**src/rtl/deck_dealer_if.sv**
```systemverilog
// -----------------------------------------------------------------------------
// deck_dealer_if
//   Bundles the request/response signals between the blackjack controller
//   (master) and the card source deck_dealer (slave).
//
//   Controller -> dealer:
//     seed[5:0]             shuffle seed, captured when a shuffle is accepted
//     shuffle_start         one-cycle request to reinitialise and shuffle
//     deal_req              one-cycle request for the next card
//   Dealer -> controller:
//     card_valid            one-cycle pulse, card/card_rank/card_value valid
//     card[5:0]             card index 0..51 (suit = card/13, rank = card%13+1)
//     card_rank[3:0]        1..13
//     card_value[3:0]       blackjack points (ace=1, J/Q/K=10)
//     shuffle_busy          high while a shuffle is in progress
//     shuffle_done          one-cycle pulse when a shuffle completes
//     cards_remaining[5:0]  undealt cards
//     deck_empty            cards_remaining == 0
//     deck_low              cards_remaining below the low threshold
// -----------------------------------------------------------------------------
interface deck_dealer_if;
  logic [5:0] seed;
  logic       shuffle_start;
  logic       deal_req;

  logic       card_valid;
  logic [5:0] card;
  logic [3:0] card_rank;
  logic [3:0] card_value;
  logic       shuffle_busy;
  logic       shuffle_done;
  logic [5:0] cards_remaining;
  logic       deck_empty;
  logic       deck_low;

  modport master (
    output seed, shuffle_start, deal_req,
    input  card_valid, card, card_rank, card_value,
    input  shuffle_busy, shuffle_done, cards_remaining, deck_empty, deck_low
  );

  modport slave (
    input  seed, shuffle_start, deal_req,
    output card_valid, card, card_rank, card_value,
    output shuffle_busy, shuffle_done, cards_remaining, deck_empty, deck_low
  );
endinterface

```
**src/rtl/deck_dealer.sv**
```systemverilog
// -----------------------------------------------------------------------------
// deck_dealer
//   Card source for the blackjack controller. Keeps a 52-card deck in a
//   register array, shuffles it with a seeded Fisher-Yates pass driven by a
//   16-bit Galois LFSR, and answers each accepted deal request with one
//   registered card plus its rank and blackjack value.
//
//   Ports:
//     clk   system clock, rising edge
//     rst   asynchronous, active-high reset
//     bus   deck_dealer_if.slave (see deck_dealer_if.sv for signal list)
//
//   Shuffle sequence: READY -> SHUF_LOAD (deck to identity, LFSR seeded)
//   -> SHUF_RUN (one candidate swap per cycle, i = 51 down to 1)
//   -> SHUF_DONE (one-cycle done pulse, deck refilled) -> READY.
//   Requests arriving outside READY are dropped; shuffle_start beats a
//   simultaneous deal_req.
//
//   Optional build macro AUTO_RESHUFFLE_EN: a deal request on an empty deck
//   is remembered, the deck is reset to identity and shuffled straight away
//   (continuing the current LFSR sequence, no reseed), and the pending card
//   is delivered on the cycle after the done pulse. Without the macro such a
//   request is simply dropped.
// -----------------------------------------------------------------------------
module deck_dealer #(
  parameter int DECK_SIZE     = 52,
  parameter int LOW_THRESHOLD = 10
) (
  input  logic         clk,
  input  logic         rst,
  deck_dealer_if.slave bus
);

  typedef enum logic [1:0] {
    READY     = 2'd0,
    SHUF_LOAD = 2'd1,
    SHUF_RUN  = 2'd2,
    SHUF_DONE = 2'd3
  } state_t;

  localparam logic [15:0] LFSR_RESET = 16'hACE1;
  localparam logic [15:0] LFSR_TAPS  = 16'hB400;
  localparam logic [5:0]  FULL_COUNT = 6'(DECK_SIZE);
  localparam logic [5:0]  LAST_IDX   = 6'(DECK_SIZE - 1);
  localparam logic [5:0]  LOW_LEVEL  = 6'(LOW_THRESHOLD);

  // Smallest 2^n-1 covering i, so the masked LFSR value can reach every
  // legal swap partner 0..i with as few rejected draws as possible.
  function automatic logic [5:0] idx_mask(input logic [5:0] i);
    if (i >= 6'd32)      return 6'd63;
    else if (i >= 6'd16) return 6'd31;
    else if (i >= 6'd8)  return 6'd15;
    else if (i >= 6'd4)  return 6'd7;
    else if (i >= 6'd2)  return 6'd3;
    else                 return 6'd1;
  endfunction

  // rank = card % 13 + 1, done with three compares instead of a divider.
  function automatic logic [3:0] rank_of(input logic [5:0] c);
    logic [5:0] r;
    if (c >= 6'd39)      r = c - 6'd39;
    else if (c >= 6'd26) r = c - 6'd26;
    else if (c >= 6'd13) r = c - 6'd13;
    else                 r = c;
    return 4'(r + 6'd1);
  endfunction

  function automatic logic [3:0] value_of(input logic [3:0] rank);
    return (rank > 4'd10) ? 4'd10 : rank;
  endfunction

  // ---------------------------------------------------------------------------
  // State and datapath registers
  // ---------------------------------------------------------------------------
  state_t      state;
  state_t      state_next;
  logic [5:0]  deck [DECK_SIZE];
  logic [5:0]  ptr;
  logic [5:0]  remaining;
  logic [5:0]  idx_i;
  logic [15:0] lfsr;
  logic [5:0]  seed_q;

  logic        card_valid_q;
  logic [5:0]  card_q;
  logic [3:0]  rank_q;
  logic [3:0]  value_q;
  logic        busy_q;
  logic        done_q;

  // ---------------------------------------------------------------------------
  // Combinational helpers
  // ---------------------------------------------------------------------------
  logic [5:0]  j_idx;
  logic        swap_ok;
  logic        last_swap;
  logic [15:0] lfsr_step;
  logic [5:0]  head_card;
  logic [3:0]  head_rank;
  logic        accept_shuffle;
  logic        accept_deal;
  logic        load_identity;
  logic        deliver;

  assign j_idx     = lfsr[5:0] & idx_mask(idx_i);
  assign swap_ok   = (j_idx <= idx_i);
  assign last_swap = swap_ok && (idx_i == 6'd1);
  assign lfsr_step = lfsr[0] ? ((lfsr >> 1) ^ LFSR_TAPS) : (lfsr >> 1);
  assign head_card = deck[ptr];
  assign head_rank = rank_of(head_card);

`ifdef AUTO_RESHUFFLE_EN
  logic auto_start;
  logic pending;

  assign load_identity = (state == SHUF_LOAD) || auto_start;
  assign deliver       = accept_deal || ((state == SHUF_DONE) && pending);
`else
  assign load_identity = (state == SHUF_LOAD);
  assign deliver       = accept_deal;
`endif

  // ---------------------------------------------------------------------------
  // Next-state logic
  // ---------------------------------------------------------------------------
  // NOTE: every signal written here gets a default first so no path through
  // the case can leave one unassigned and infer a latch.
  always_comb begin
    state_next     = state;
    accept_shuffle = 1'b0;
    accept_deal    = 1'b0;
`ifdef AUTO_RESHUFFLE_EN
    auto_start     = 1'b0;
`endif
    case (state)
      READY: begin
        if (bus.shuffle_start) begin
          accept_shuffle = 1'b1;
          state_next     = SHUF_LOAD;
        end else if (bus.deal_req) begin
          if (remaining != 6'd0) begin
            accept_deal = 1'b1;
          end
`ifdef AUTO_RESHUFFLE_EN
          else begin
            auto_start = 1'b1;
            state_next = SHUF_RUN;
          end
`endif
        end
      end
      SHUF_LOAD: state_next = SHUF_RUN;
      SHUF_RUN:  if (last_swap) state_next = SHUF_DONE;
      SHUF_DONE: state_next = READY;
      default:   state_next = READY;
    endcase
  end

  // ---------------------------------------------------------------------------
  // Control registers
  // ---------------------------------------------------------------------------
  // NOTE: sequential state uses non-blocking assignments so every register
  // samples the pre-edge values of the others, regardless of statement order.
  always_ff @(posedge clk or posedge rst) begin
    if (rst) begin
      state  <= READY;
      busy_q <= 1'b0;
      done_q <= 1'b0;
      seed_q <= 6'd0;
      lfsr   <= LFSR_RESET;
      idx_i  <= 6'd0;
    end else begin
      state  <= state_next;
      busy_q <= (state_next == SHUF_LOAD) || (state_next == SHUF_RUN);
      done_q <= (state_next == SHUF_DONE);

      if (accept_shuffle) seed_q <= bus.seed;

      // Seed layout {seed, ~seed, 4'hA} always has set bits, so the LFSR
      // can never lock up at zero.
      if (state == SHUF_LOAD)     lfsr <= {seed_q, ~seed_q, 4'hA};
      else if (state == SHUF_RUN) lfsr <= lfsr_step;

      if (load_identity)                    idx_i <= LAST_IDX;
      else if (state == SHUF_RUN && swap_ok) idx_i <= idx_i - 6'd1;
    end
  end

  // ---------------------------------------------------------------------------
  // Deck storage
  // ---------------------------------------------------------------------------
  // NOTE: the deck array is reset explicitly because identity order after
  // reset is architecturally visible (unshuffled deals return 0,1,2,...).
  always_ff @(posedge clk or posedge rst) begin
    if (rst) begin
      for (int k = 0; k < DECK_SIZE; k++) deck[k] <= 6'(k);
    end else if (load_identity) begin
      for (int k = 0; k < DECK_SIZE; k++) deck[k] <= 6'(k);
    end else if (state == SHUF_RUN && swap_ok) begin
      // When j == i both writes carry the same value, so the swap is a no-op.
      deck[idx_i] <= deck[j_idx];
      deck[j_idx] <= deck[idx_i];
    end
  end

  // ---------------------------------------------------------------------------
  // Deal pointer, remaining count and card output registers
  // ---------------------------------------------------------------------------
  always_ff @(posedge clk or posedge rst) begin
    if (rst) begin
      ptr          <= 6'd0;
      remaining    <= FULL_COUNT;
      card_valid_q <= 1'b0;
      card_q       <= 6'd0;
      rank_q       <= 4'd0;
      value_q      <= 4'd0;
    end else begin
      card_valid_q <= deliver;

      // Refill on entry to SHUF_DONE so the count is already 52 while the
      // done pulse is visible.
      if (state == SHUF_RUN && last_swap) begin
        ptr       <= 6'd0;
        remaining <= FULL_COUNT;
      end else if (deliver) begin
        ptr       <= ptr + 6'd1;
        remaining <= remaining - 6'd1;
      end

      // Card fields hold their last value between deals.
      if (deliver) begin
        card_q  <= head_card;
        rank_q  <= head_rank;
        value_q <= value_of(head_rank);
      end
    end
  end

`ifdef AUTO_RESHUFFLE_EN
  always_ff @(posedge clk or posedge rst) begin
    if (rst)                              pending <= 1'b0;
    else if (auto_start)                  pending <= 1'b1;
    else if (state == SHUF_DONE && pending) pending <= 1'b0;
  end
`endif

  // ---------------------------------------------------------------------------
  // Outputs
  // ---------------------------------------------------------------------------
  assign bus.card_valid      = card_valid_q;
  assign bus.card            = card_q;
  assign bus.card_rank       = rank_q;
  assign bus.card_value      = value_q;
  assign bus.shuffle_busy    = busy_q;
  assign bus.shuffle_done    = done_q;
  assign bus.cards_remaining = remaining;
  assign bus.deck_empty      = (remaining == 6'd0);
  assign bus.deck_low        = (remaining < LOW_LEVEL);

endmodule
```
**src/flat_wrapper.sv**
```systemverilog
// flat-port wrapper written by rule: the top's interface ports become plain ports
module deck_dealer_flat 
#(
  parameter int DECK_SIZE     = 52,
  parameter int LOW_THRESHOLD = 10
)
  (clk, rst, bus_seed, bus_shuffle_start, bus_deal_req, bus_card_valid, bus_card, bus_card_rank, bus_card_value, bus_shuffle_busy, bus_shuffle_done, bus_cards_remaining, bus_deck_empty, bus_deck_low);
  deck_dealer_if bus_i ();
  input  logic clk;
  input  logic rst;
  input wire logic [$bits(bus_i.seed)-1:0] bus_seed;
  input wire logic [$bits(bus_i.shuffle_start)-1:0] bus_shuffle_start;
  input wire logic [$bits(bus_i.deal_req)-1:0] bus_deal_req;
  output wire logic [$bits(bus_i.card_valid)-1:0] bus_card_valid;
  output wire logic [$bits(bus_i.card)-1:0] bus_card;
  output wire logic [$bits(bus_i.card_rank)-1:0] bus_card_rank;
  output wire logic [$bits(bus_i.card_value)-1:0] bus_card_value;
  output wire logic [$bits(bus_i.shuffle_busy)-1:0] bus_shuffle_busy;
  output wire logic [$bits(bus_i.shuffle_done)-1:0] bus_shuffle_done;
  output wire logic [$bits(bus_i.cards_remaining)-1:0] bus_cards_remaining;
  output wire logic [$bits(bus_i.deck_empty)-1:0] bus_deck_empty;
  output wire logic [$bits(bus_i.deck_low)-1:0] bus_deck_low;
  assign bus_i.seed = bus_seed;
  assign bus_i.shuffle_start = bus_shuffle_start;
  assign bus_i.deal_req = bus_deal_req;
  assign bus_card_valid = bus_i.card_valid;
  assign bus_card = bus_i.card;
  assign bus_card_rank = bus_i.card_rank;
  assign bus_card_value = bus_i.card_value;
  assign bus_shuffle_busy = bus_i.shuffle_busy;
  assign bus_shuffle_done = bus_i.shuffle_done;
  assign bus_cards_remaining = bus_i.cards_remaining;
  assign bus_deck_empty = bus_i.deck_empty;
  assign bus_deck_low = bus_i.deck_low;
  deck_dealer #(.DECK_SIZE(DECK_SIZE), .LOW_THRESHOLD(LOW_THRESHOLD)) u_core (.clk(clk), .rst(rst), .bus(bus_i));
endmodule
```
**config.mk**
```make
export PLATFORM = ihp-sg13g2
export DESIGN_NAME = deck_dealer_flat
export DESIGN_NICKNAME = d
export VERILOG_FILES = /design/src/rtl/deck_dealer_if.sv /design/src/rtl/deck_dealer.sv /design/src/flat_wrapper.sv
export SDC_FILE = /design/constraint.sdc
export NUM_CORES = 1
export LEC_CHECK = 0
export BUFFER_PORTS_ARGS = -buffer_cell sg13g2_buf_4
export CORE_MARGIN = 25
export CORE_UTILIZATION = 35
export CTS_CLUSTER_DIAMETER = 60
export DETAILED_ROUTE_END_ITERATION = 10
export SLEW_MARGIN = 15
export SYNTH_ARGS = -nofsm -noshare
export SYNTH_HDL_FRONTEND = slang
export SYNTH_SLANG_ARGS = --single-unit
```
**constraint.sdc**
```tcl
create_clock -name clk -period 10.7 [get_ports clk]
set_input_delay 1.605 -clock clk [delete_from_list [all_inputs] [get_ports clk]]
set_output_delay 1.605 -clock clk [all_outputs]
set_load 0.05 [all_outputs]
```
==> results of run 1 <==
## registers in the layout (all words and copies together), names as in the netlist
signal / count
u_core.ptr: 6
u_core.bus.card_rank: 3
u_core.bus.cards_remaining: 6
u_core.bus.shuffle_done: 1
u_core.bus.shuffle_busy: 1
u_core.bus.card_valid: 1
u_core.bus.card_value: 4
u_core.lfsr: 16
u_core.idx_i: 6
u_core.seed_q: 6
u_core.deck: 312
u_core.state: 2
u_core.bus.card: 6
## kinds of logic (layout without fill, tap and decap cells)
| family | count (synthesis) | count (layout) | share of synthesized area [%] |
|---|---|---|---|
| and+or+nand+nor | 1061 | 1061 | 18.23 |
| xor gates and xnor gates | 14 | 14 | 0.4106 |
| DFF | 370 | 370 | 36.62 |
| buffers and inverters | 544 | 685 | 10.30 |
| AOI/OAI and AO/OA | 1157 | 1157 | 24.19 |
| muxes | 171 | 171 | 10.26 |
## metrics by stage
stage | area [um2] | hold WS [ps] | cells | setup slack [ps] | utilization [%]
after floorplan | 49520 | 262.5 | 3317 | 2660 | -
after global placement | 48750 | 272.4 | 3368 | 6920 | 34.70
after detailed placement | 48750 | 276.7 | 3368 | 6888 | 34.70
after CTS | 52210 | 286.3 | 3458 | 6871 | 37.17
after global routing | 52210 | 300.8 | 3458 | 6479 | 37.17
final | 52210 | 282.6 | 3458 | 6666 | 37.17
## worst reg2reg max path: cells and delay by family (launching register included)
family,cells,stage delay (ps)
compound gates,6,1170
simple gates,3,440
flops,1,280
buf+inv,8,2010
## placed cells by master (no fill, tap or decap), types with 72 or more instances in the layout
| master | netlist | final |
|---|---|---|
| a22oi_1 | 460 | 460 |
| nor2_1 | 241 | 241 |
| dfrbpq_1 | 370 | 370 |
| nand2_1 | 412 | 412 |
| mux4_1 | 99 | 99 |
| mux2_1 | 72 | 72 |
| inv_1 | 132 | 138 |
| o21ai_1 | 405 | 405 |
| buf_1 | 128 | 417 |
| a21oi_1 | 153 | 153 |
## worst max path at each step
stage	to	cells after the start
2_1_floorplan	u_core.bus.card[0]	1
4_1_cts	u_core.deck[104]	17
3_5_place_dp	u_core.deck[60]	15
6_report	u_core.deck[14]	17
3_3_place_gp	u_core.deck[84]	15
5_1_grt	u_core.deck[72]	15
## metal layers
layer,vias to the layer above,track usage (%)
Metal5,-,0.8079
Metal4,322,1.805
Metal3,2512,19.12
Metal2,14150,24.37
Metal1,12680,-
## area by class of cell
cell class / instances / area [um2] / share of cell area, %
flip-flops and latches: 370 / 18130 / 34.72
repair buffers: 451 / 3520 / 6.742
multi-input cells: 2403 / 26290 / 50.36
clock buffers: 77 / 3362 / 6.440
clock inverters: 13 / 97.98 / 0.1877
inverters: 144 / 809.2 / 1.550
## power groups by stage
| stage | registers [uW] | clock network (uW) | logic [uW] |
|---|---|---|---|
| final | 1790 | 1490 | 25.4 |
| after global routing | 1790 | 1540 | 27.7 |
| after CTS | 1790 | 1490 | 25.5 |
| after detailed placement | 1800 | 0 | 25.4 |
| after global placement | 1800 | 0 | 25.3 |
| after floorplan | 1830 | 0 | 13.2 |
==> impl_metrics.py, run 1 <==
metrics = {
    "status": {
        "status": "completed",
    },
    "routing": {
        "via_per_inst": 8.577,
        "first_pass_iters": 5,
        "dr_wl_metal3_um": 76240,
        "wl_per_cell_um": 48.14,
        "drcViolationCount": 0,
        "dr_wl_metal4_um": 22400,
        "drt-initial-drc-count": 3524,
        "routed_wl_um": 166500,
        "route.layer.metal2.wl_um": 63000,
        "ant_nets": 0,
        "routed.top_layer": "Metal5",
        "vias": 29660,
    },
    "pwr": {
        "powerDensity_mw_per_mm2": 63.30,
        "p_sw_uw": 498.2,
        "leakage_uw": 5.790,
        "sw_frac_of_total_pct": 15.08,
        "total_power_uw": 3305,
        "power_frac_clock_pct": 45.2,
        "ir_drop_mv": 1.725,
        "intPower_uw": 2801,
        "seqPwrFrac_pct": 54.0,
        "combPwrFrac_pct": 0.8,
    },
    "synthesis": {
        "ys_seq_elements": 370,
        "synthFlopType": "dfrbpq_1",
        "yosys.cell_count.top_type": "a22oi_1",
        "syn_area_mm2": 0.04951,
        "ys_top_cells_by_count": "a22oi_1 (460), nand2_1 (412), o21ai_1 (405), dfrbpq_1 (370), nor2_1 (241)",
        "ys_top_cells_by_area": "dfrbpq_1 (37%), a22oi_1 (10%), mux4_1 (7.6%), o21ai_1 (7.4%), nand2_1 (6.0%)",
        "synth_top_area_share_pct": 36.62,
        "synth_fp_nets": 3327,
        "avgSynthCellArea_um2": 14.93,
        "yosysSeqAreaShare_pct": 36.62,
        "synth_largest_area_cell": "dfrbpq_1",
        "ys_types": 38,
        "yosys_warnings": 1,
        "syn_inst": 3317,
    },
    "clocking": {
        "cts_buffer_depth": 3,
        "cts.sinks": 370,
        "cts_setup_buffers": 0,
        "clock_latency_ps": 300,
        "ctsResizeCount": 0,
        "cts-root-buf": "buf_16",
        "cts_max_level": 3,
        "cts_buffers": 65,
        "cts_tree": "built",
        "clk_pin_slew_ps": 20,
        "postCtsHoldBufs": 0,
    },
    "hold_path": {
        "worstHoldPathCells": 2,
        "holdPathEnd": "u_core.bus.card[2]",
        "min-delay-start": "u_core.bus.card[2]",
        "hold_path.class": "reg2reg",
    },
    "timing": {
        "clock_skew_ps": 9.145,
        "period_minus_slack_ps": 4034,
        "finalSetupTns_ps": 0,
        "maxSlewViolCount": 0,
        "drv_fanout": 0,
        "rsz0062_at_grt": "no",
        "fin_crit_sh_pct": 37.70,
        "setup_violations": 0,
        "fmax_ghz": 0.2479,
        "worst_pin_slew_ps": 960.3,
        "relSlewSlack_pct": 61.70,
        "hold_viol_final": 0,
    },
    "critical_path": {
        "cpMaxStageDelayCell": "o21ai_1",
        "worstPathMaxFanout": 8,
        "timing.rr.end": "u_core.deck[14]",
        "crit_chain": "buf_1 -> buf_1 -> buf_1 -> buf_1 -> and3_1 -> buf_1 -> buf_1 -> nand2b_1 -> o21ai_1 -> a221oi_1 -> nand3_1 -> a22oi_1 -> o21ai_1 -> buf_1 -> buf_1 -> a22oi_1 -> o21ai_1",
        "cpPeakStageDelay_ps": 650,
        "timing.rr.start": "u_core.idx_i[2]",
        "cp_common_cell": "buf_1",
        "reg2regPathDepth": 17,
        "worstSetupStartpointType": "register",
        "crit_buf_inv": 8,
        "r2r_slack_ps": 6670,
        "crit_type": "reg2reg",
        "end_kind": "register",
        "critPathLaunch": "u_core.idx_i[2]",
        "critPathTopFamily": "buffers and inverters",
        "cp.arrival_ps": 4200,
        "required_ps": 10860,
    },
    "global_routing": {
        "grt_max_degree": 9,
        "grt_pass1_vias": 27770,
        "grt_pass1_wl_um": 234400,
        "antenna_found_initial": 0,
        "overflow": 0,
        "grt_usage_pct": 11.39,
    },
    "floorplan": {
        "core-area_mm2": 0.1405,
        "die_h_um": 426.1,
        "die_w_um": 426.1,
        "die_area_mm2": 0.1816,
        "boundaryPins": 35,
        "initial_core_util_pct": 35.25,
        "rows": 99,
        "n_tap_cell": 0,
    },
    "finish": {
        "nNetsFinal": 3445,
        "n_fill_cell": 8940,
        "drive_gt1_share_pct": 5.726,
        "synthToLayoutAreaGrowth_pct": 5.438,
        "diodes": 0,
    },
    "placement": {
        "hpwlAfterDp_um": 129500,
        "io_buffers": 34,
        "gp_congestion": 0.6912,
    },
    "flow_run": {
        "drv_cap": 0,
    },
}
No activity file was read; power rests on OpenSTA's default activity.
==> run 2, diff against run 1 <==
Clock period 10.7 ns to 3.55 ns, I/O delays scaled along.
==> run 2 against run 1 <==
- total power grew to 3.0 times the previous value
- register-to-register slack worse by 6600 ps
- critical path depth is 6 lower
- setup slack worse by 6600 ps
- wire length is 3.0% higher
==> impl_metrics.py, run 2 (synthesis results as in run 1) <==
metrics = {
    "routing": {
        "routed_wl_um": 171500,
        "wl_per_cell_um": 48.34,
        "drt-initial-drc-count": 3591,
        "ant_nets": 0,
        "first_pass_iters": 6,
        "via_per_inst": 8.483,
        "vias": 30100,
        "drcViolationCount": 0,
    },
    "floorplan": {
        "die_h_um": 426.1,
        "n_tap_cell": 0,
        "initial_core_util_pct": 35.25,
        "die_area_mm2": 0.1816,
        "die_w_um": 426.1,
        "core-area_mm2": 0.1405,
        "rows": 99,
        "boundaryPins": 35,
    },
    "timing": {
        "relSlewSlack_pct": 59.99,
        "hold_viol_final": 0,
        "hold_ws_ps": 279.8,
        "maxSlewViolCount": 0,
        "finalSetupTns_ps": 0,
        "fin_crit_sh_pct": 97.81,
        "setup_violations": 0,
        "clock_skew_ps": 17.47,
        "rsz0062_at_grt": "no",
        "period_minus_slack_ps": 3472,
        "drv_fanout": 0,
        "fmax_ghz": 0.2880,
        "worst_pin_slew_ps": 1003,
    },
    "finish": {
        "layout_commonest_cell": "a22oi_1",
        "multi_input_area_mm2": 0.02629,
        "largest_reg_flops": 312,
        "largestRegisters": "u_core.deck: 312 flops, u_core.lfsr: 16 flops",
        "nNetsFinal": 3535,
        "regMostFlops": "u_core.deck",
        "synthToLayoutAreaGrowth_pct": 7.003,
        "ff_latch_area_mm2": 0.01813,
        "diodes": 0,
        "final_cell_mix": "a22oi_1 (460), buf_1 (455), nand2_1 (412)",
        "drive_gt1_share_pct": 6.962,
        "n_fill_cell": 8882,
    },
    "placement": {
        "gp_congestion": 0.6976,
        "io_buffers": 34,
        "hpwlAfterDp_um": 134500,
    },
    "clocking": {
        "clk_pin_slew_ps": 20,
        "cts_buffer_depth": 3,
        "cts_buffers": 64,
        "postCtsHoldBufs": 0,
        "cts.sinks": 370,
        "cts_max_level": 3,
        "cts_setup_buffers": 0,
        "cts-root-buf": "buf_16",
        "clock_latency_ps": 310,
        "ctsResizeCount": 0,
        "cts_tree": "built",
    },
    "pwr": {
        "leakage_uw": 5.756,
        "total_power_uw": 9935,
        "p_sw_uw": 1494,
        "sw_frac_of_total_pct": 15.04,
        "seqPwrFrac_pct": 54.2,
        "intPower_uw": 8436,
        "combPwrFrac_pct": 0.8,
        "power_frac_clock_pct": 45.0,
        "ir_drop_mv": 5.232,
        "powerDensity_mw_per_mm2": 187.5,
    },
    "critical_path": {
        "crit_type": "reg2reg",
        "worstSetupStartpointType": "register",
        "end_kind": "register",
        "cp.arrival_ps": 3630,
        "critPathLaunch": "u_core.idx_i[0]",
        "timing.rr.start": "u_core.idx_i[0]",
        "required_ps": 3710,
        "worstPathMaxFanout": 8,
    },
    "global_routing": {
        "grt_max_degree": 9,
        "grt_usage_pct": 11.71,
        "antenna_found_initial": 0,
        "grt_pass1_wl_um": 238900,
        "overflow": 0,
        "grt_pass1_vias": 27960,
    },
    "status": {
        "status": "completed",
    },
    "flow_run": {
        "drv_cap": 0,
    },
    "hold_path": {
        "min-delay-start": "u_core.bus.card[4]",
        "hold_path.class": "reg2reg",
    },
}
## run 2: per-layer routing
layer / vias up / GRT usage, % / wire length [um]
Metal1: 12870 / - / -
Metal2: 14350 / 24.29 / 63560
Metal3: 2577 / 19.55 / 78430
Metal4: 301 / 2.926 / 25060
Metal5: - / 0.6911 / 4460
## run 2: power groups by stage
stage	Clock, uW	Sequential [uW]	Combinational, uW
after CTS	4450	5380	79.3
after floorplan	0	5440	39.0
after global placement	0	5420	78.6
final	4470	5380	79.2
after global routing	4610	5380	85.5
after detailed placement	0	5420	78.6
## run 2: critical path: stages, from the launching register on
cell and delay, ps:
dfrbpq_1 270, nand2b_1 270, nor2_1 640, buf_1 370, a22oi_1 130, nand3_1 110, a22oi_1 110, o21ai_1 800
buf_1 330, nand2b_1 120, o21ai_1 60, a22oi_1 110
## run 2: area by class of cell
type / instances / share of cell area, %
inverters: 144 / 1.538
repair buffers: 542 / 8.133
clock inverters: 13 / 0.1507
flip-flops and latches: 370 / 34.21
multi-input cells: 2403 / 49.63
clock buffers: 76 / 6.342
## run 2: worst paths after layout
check / endpoint / slack (ps) / depth (start not counted)
worst max-delay path: u_core.deck[296] / 80 / 11
worst min-delay path: u_core.bus.card[4] / 280 / 2
min in group asynchronous: u_core.deck[254] / 680 / 3
max in group asynchronous: u_core.deck[191] / 2050 / 6
worst min register to register: u_core.bus.card[4] / 280 / 2
worst max register to register: u_core.deck[296] / 80 / 11
## run 2: stage by stage
| stage | cells | utilization [%] | cell area, um2 | setup slack [ps] |
|---|---|---|---|---|
| after detailed placement | 3459 | 35.27 | 49540 | 304.4 |
| after floorplan | 3317 | - | 49520 | 1208 |
| after CTS | 3548 | 37.72 | 52980 | 303.0 |
| after global placement | 3459 | 35.27 | 49540 | 268.8 |
| after global routing | 3548 | 37.72 | 52980 | 116.5 |
| final | 3548 | 37.72 | 52980 | 77.87 |
==> run 3, diff against run 2 <==
Settings changed: BUFFER_PORTS_ARGS -buffer_cell sg13g2_buf_4 to -buffer_cell sg13g2_buf_2.
==> run 3 against run 2 <==
- the run now ends with max-fanout violations unresolved
- fmax increased by 1.5%
- highest routed layer unchanged
- die area unchanged
- clock skew increased by 25 ps
- register-to-register slack improved by 50 ps
- sequential share of layout area decreased by 0.37 points
- core utilization increased by 0.41 points
- non-clock buffer count decreased by 2
==> impl_metrics.py, run 3 (synthesis results as in run 1) <==
metrics = {
    "hold_path": {
        "hold_path.class": "reg2reg",
        "min-delay-start": "u_core.bus.card[4]",
        "holdPathEnd": "u_core.bus.card[4]",
        "worstHoldPathCells": 2,
    },
    "placement": {
        "hpwlAfterDp_um": 131500,
        "io_buffers": 34,
        "dp_slack_ps": 341.1,
        "gp_congestion": 0.7078,
    },
    "status": {
        "violations": "max-fanout violations",
        "status": "finished, violations left",
    },
    "pwr": {
        "seqPwrFrac_pct": 50.3,
        "ir_drop_mv": 10.19,
        "sw_frac_of_total_pct": 15.33,
        "powerDensity_mw_per_mm2": 199.9,
        "p_sw_uw": 1642,
        "leakage_uw": 5.727,
        "combPwrFrac_pct": 0.7,
        "power_frac_clock_pct": 49.0,
        "intPower_uw": 9062,
    },
    "timing": {
        "drv_fanout": 1,
        "rsz0062_at_grt": "no",
        "finalSetupTns_ps": 0,
        "relSlewSlack_pct": 56.00,
        "fin_crit_sh_pct": 96.36,
        "fmax_ghz": 0.2923,
        "clock_skew_ps": 42.44,
        "period_minus_slack_ps": 3421,
        "setup_violations": 0,
        "layout_setup_ws_ps": 129.2,
        "worst_pin_slew_ps": 1103,
        "maxSlewViolCount": 0,
        "hold_viol_final": 0,
    },
    "clocking": {
        "clock_latency_ps": 360,
        "clk_pin_slew_ps": 20,
        "cts_buffer_depth": 3,
        "cts-root-buf": "buf_16",
        "cts.sinks": 370,
        "cts_max_level": 4,
        "cts_setup_buffers": 0,
        "cts_buffers": 77,
        "ctsResizeCount": 0,
        "cts_tree": "built",
        "postCtsHoldBufs": 0,
    },
    "flow_run": {
        "drv_cap": 0,
    },
    "global_routing": {
        "antenna_found_initial": 1,
        "overflow": 0,
        "grt_pass1_vias": 28000,
        "grt_pass1_wl_um": 236800,
        "grt_usage_pct": 11.63,
        "grt_max_degree": 17,
    },
    "finish": {
        "ff_latch_area_mm2": 0.01813,
        "n_fill_cell": 8876,
        "layout_commonest_cell": "a22oi_1",
        "largest_reg_flops": 312,
        "diodes": 0,
        "multi_input_area_mm2": 0.02629,
        "final_cell_mix": "a22oi_1 (460), buf_1 (447), nand2_1 (412)",
        "largestRegisters": "u_core.deck: 312 flops, u_core.lfsr: 16 flops",
        "synthToLayoutAreaGrowth_pct": 8.179,
        "nNetsFinal": 3546,
        "drive_gt1_share_pct": 7.850,
        "regMostFlops": "u_core.deck",
    },
    "floorplan": {
        "die_w_um": 426.1,
        "boundaryPins": 35,
        "core-area_mm2": 0.1405,
        "initial_core_util_pct": 35.25,
        "die_h_um": 426.1,
        "n_tap_cell": 0,
        "rows": 99,
        "die_area_mm2": 0.1816,
    },
    "routing": {
        "drcViolationCount": 0,
        "wl_per_cell_um": 47.44,
        "first_pass_iters": 6,
        "ant_nets": 0,
        "routed_wl_um": 169200,
        "via_per_inst": 8.402,
        "vias": 29970,
        "drt-initial-drc-count": 3671,
    },
    "critical_path": {
        "worstSetupStartpointType": "register",
        "worstPathMaxFanout": 8,
        "crit_type": "reg2reg",
        "r2r_slack_ps": 130,
        "timing.rr.start": "u_core.idx_i[2]",
        "cp.arrival_ps": 3620,
        "required_ps": 3750,
        "end_kind": "register",
        "reg2regPathDepth": 12,
        "timing.rr.end": "u_core.deck[257]",
    },
}
[run 3: worst max-delay path by stage]
stage / from / to / slack, ps
global placement: u_core.lfsr[2] / u_core.deck[95] / 360
detailed placement: u_core.idx_i[2] / u_core.deck[38] / 340
floorplan: rst / u_core.bus.card[0] / 1210
global route: u_core.lfsr[0] / u_core.deck[55] / 20
finish: u_core.idx_i[2] / u_core.deck[257] / 130
CTS: u_core.idx_i[2] / u_core.deck[38] / 320
[run 3: through the flow]
stage / area (um2) / std cells / power [uW] / util [%] / hold slack, ps
finish: 53560 / 3567 / 10710 / 38.13 / 276.0
floorplan: 49520 / 3317 / 5480 / - / 262.5
detailed placement: 49380 / 3457 / 5500 / 35.16 / 276.0
CTS: 53560 / 3567 / 10700 / 38.13 / 282.7
global placement: 49380 / 3457 / 5500 / 35.16 / 271.3
global route: 53560 / 3567 / 10890 / 38.13 / 213.9
[run 3: final cells by class]
class                           instances  area share [%]
Multi-Input combinational cell       2403           49.09
Sequential cell                       370           33.84
Timing Repair Buffer                  540           7.747
Clock buffer                           93           7.550
Inverter                              144           1.521
Clock inverter                         17          0.2574
[run 3: power by group through the flow]
stage / sequential [uW] / combinational, uW / clock, uW
3_5_place_dp: 5420 / 76.0 / 0
4_1_cts: 5380 / 76.9 / 5240
2_1_floorplan: 5440 / 39.0 / 0
3_3_place_gp: 5420 / 76.1 / 0
5_1_grt: 5380 / 83.3 / 5420
6_report: 5380 / 76.7 / 5250
[run 3: critical path, stage by stage (launching register included)]
cell and delay, ps:
dfrbpq_1 250, buf_1 190, buf_1 240, nand3b_1 200, buf_2 220, nor2_1 60, nor4_1 200, a21oi_1 120
nor3_1 280, nand4_1 970, buf_1 350, a22oi_1 140, o21ai_1 80
[run 3: per-layer routing]
| layer | share of wire [%] | up-vias | wire (um) | GRT usage, % |
|---|---|---|---|---|
| Metal2 | 38 | 14090 | 63610 | 24.54 |
| Metal5 | 2.6 | - | 4484 | 0.5892 |
| Metal3 | 45 | 2629 | 76990 | 19.51 |
| Metal1 | - | 12910 | - | - |
| Metal4 | 14 | 344 | 24130 | 2.466 |
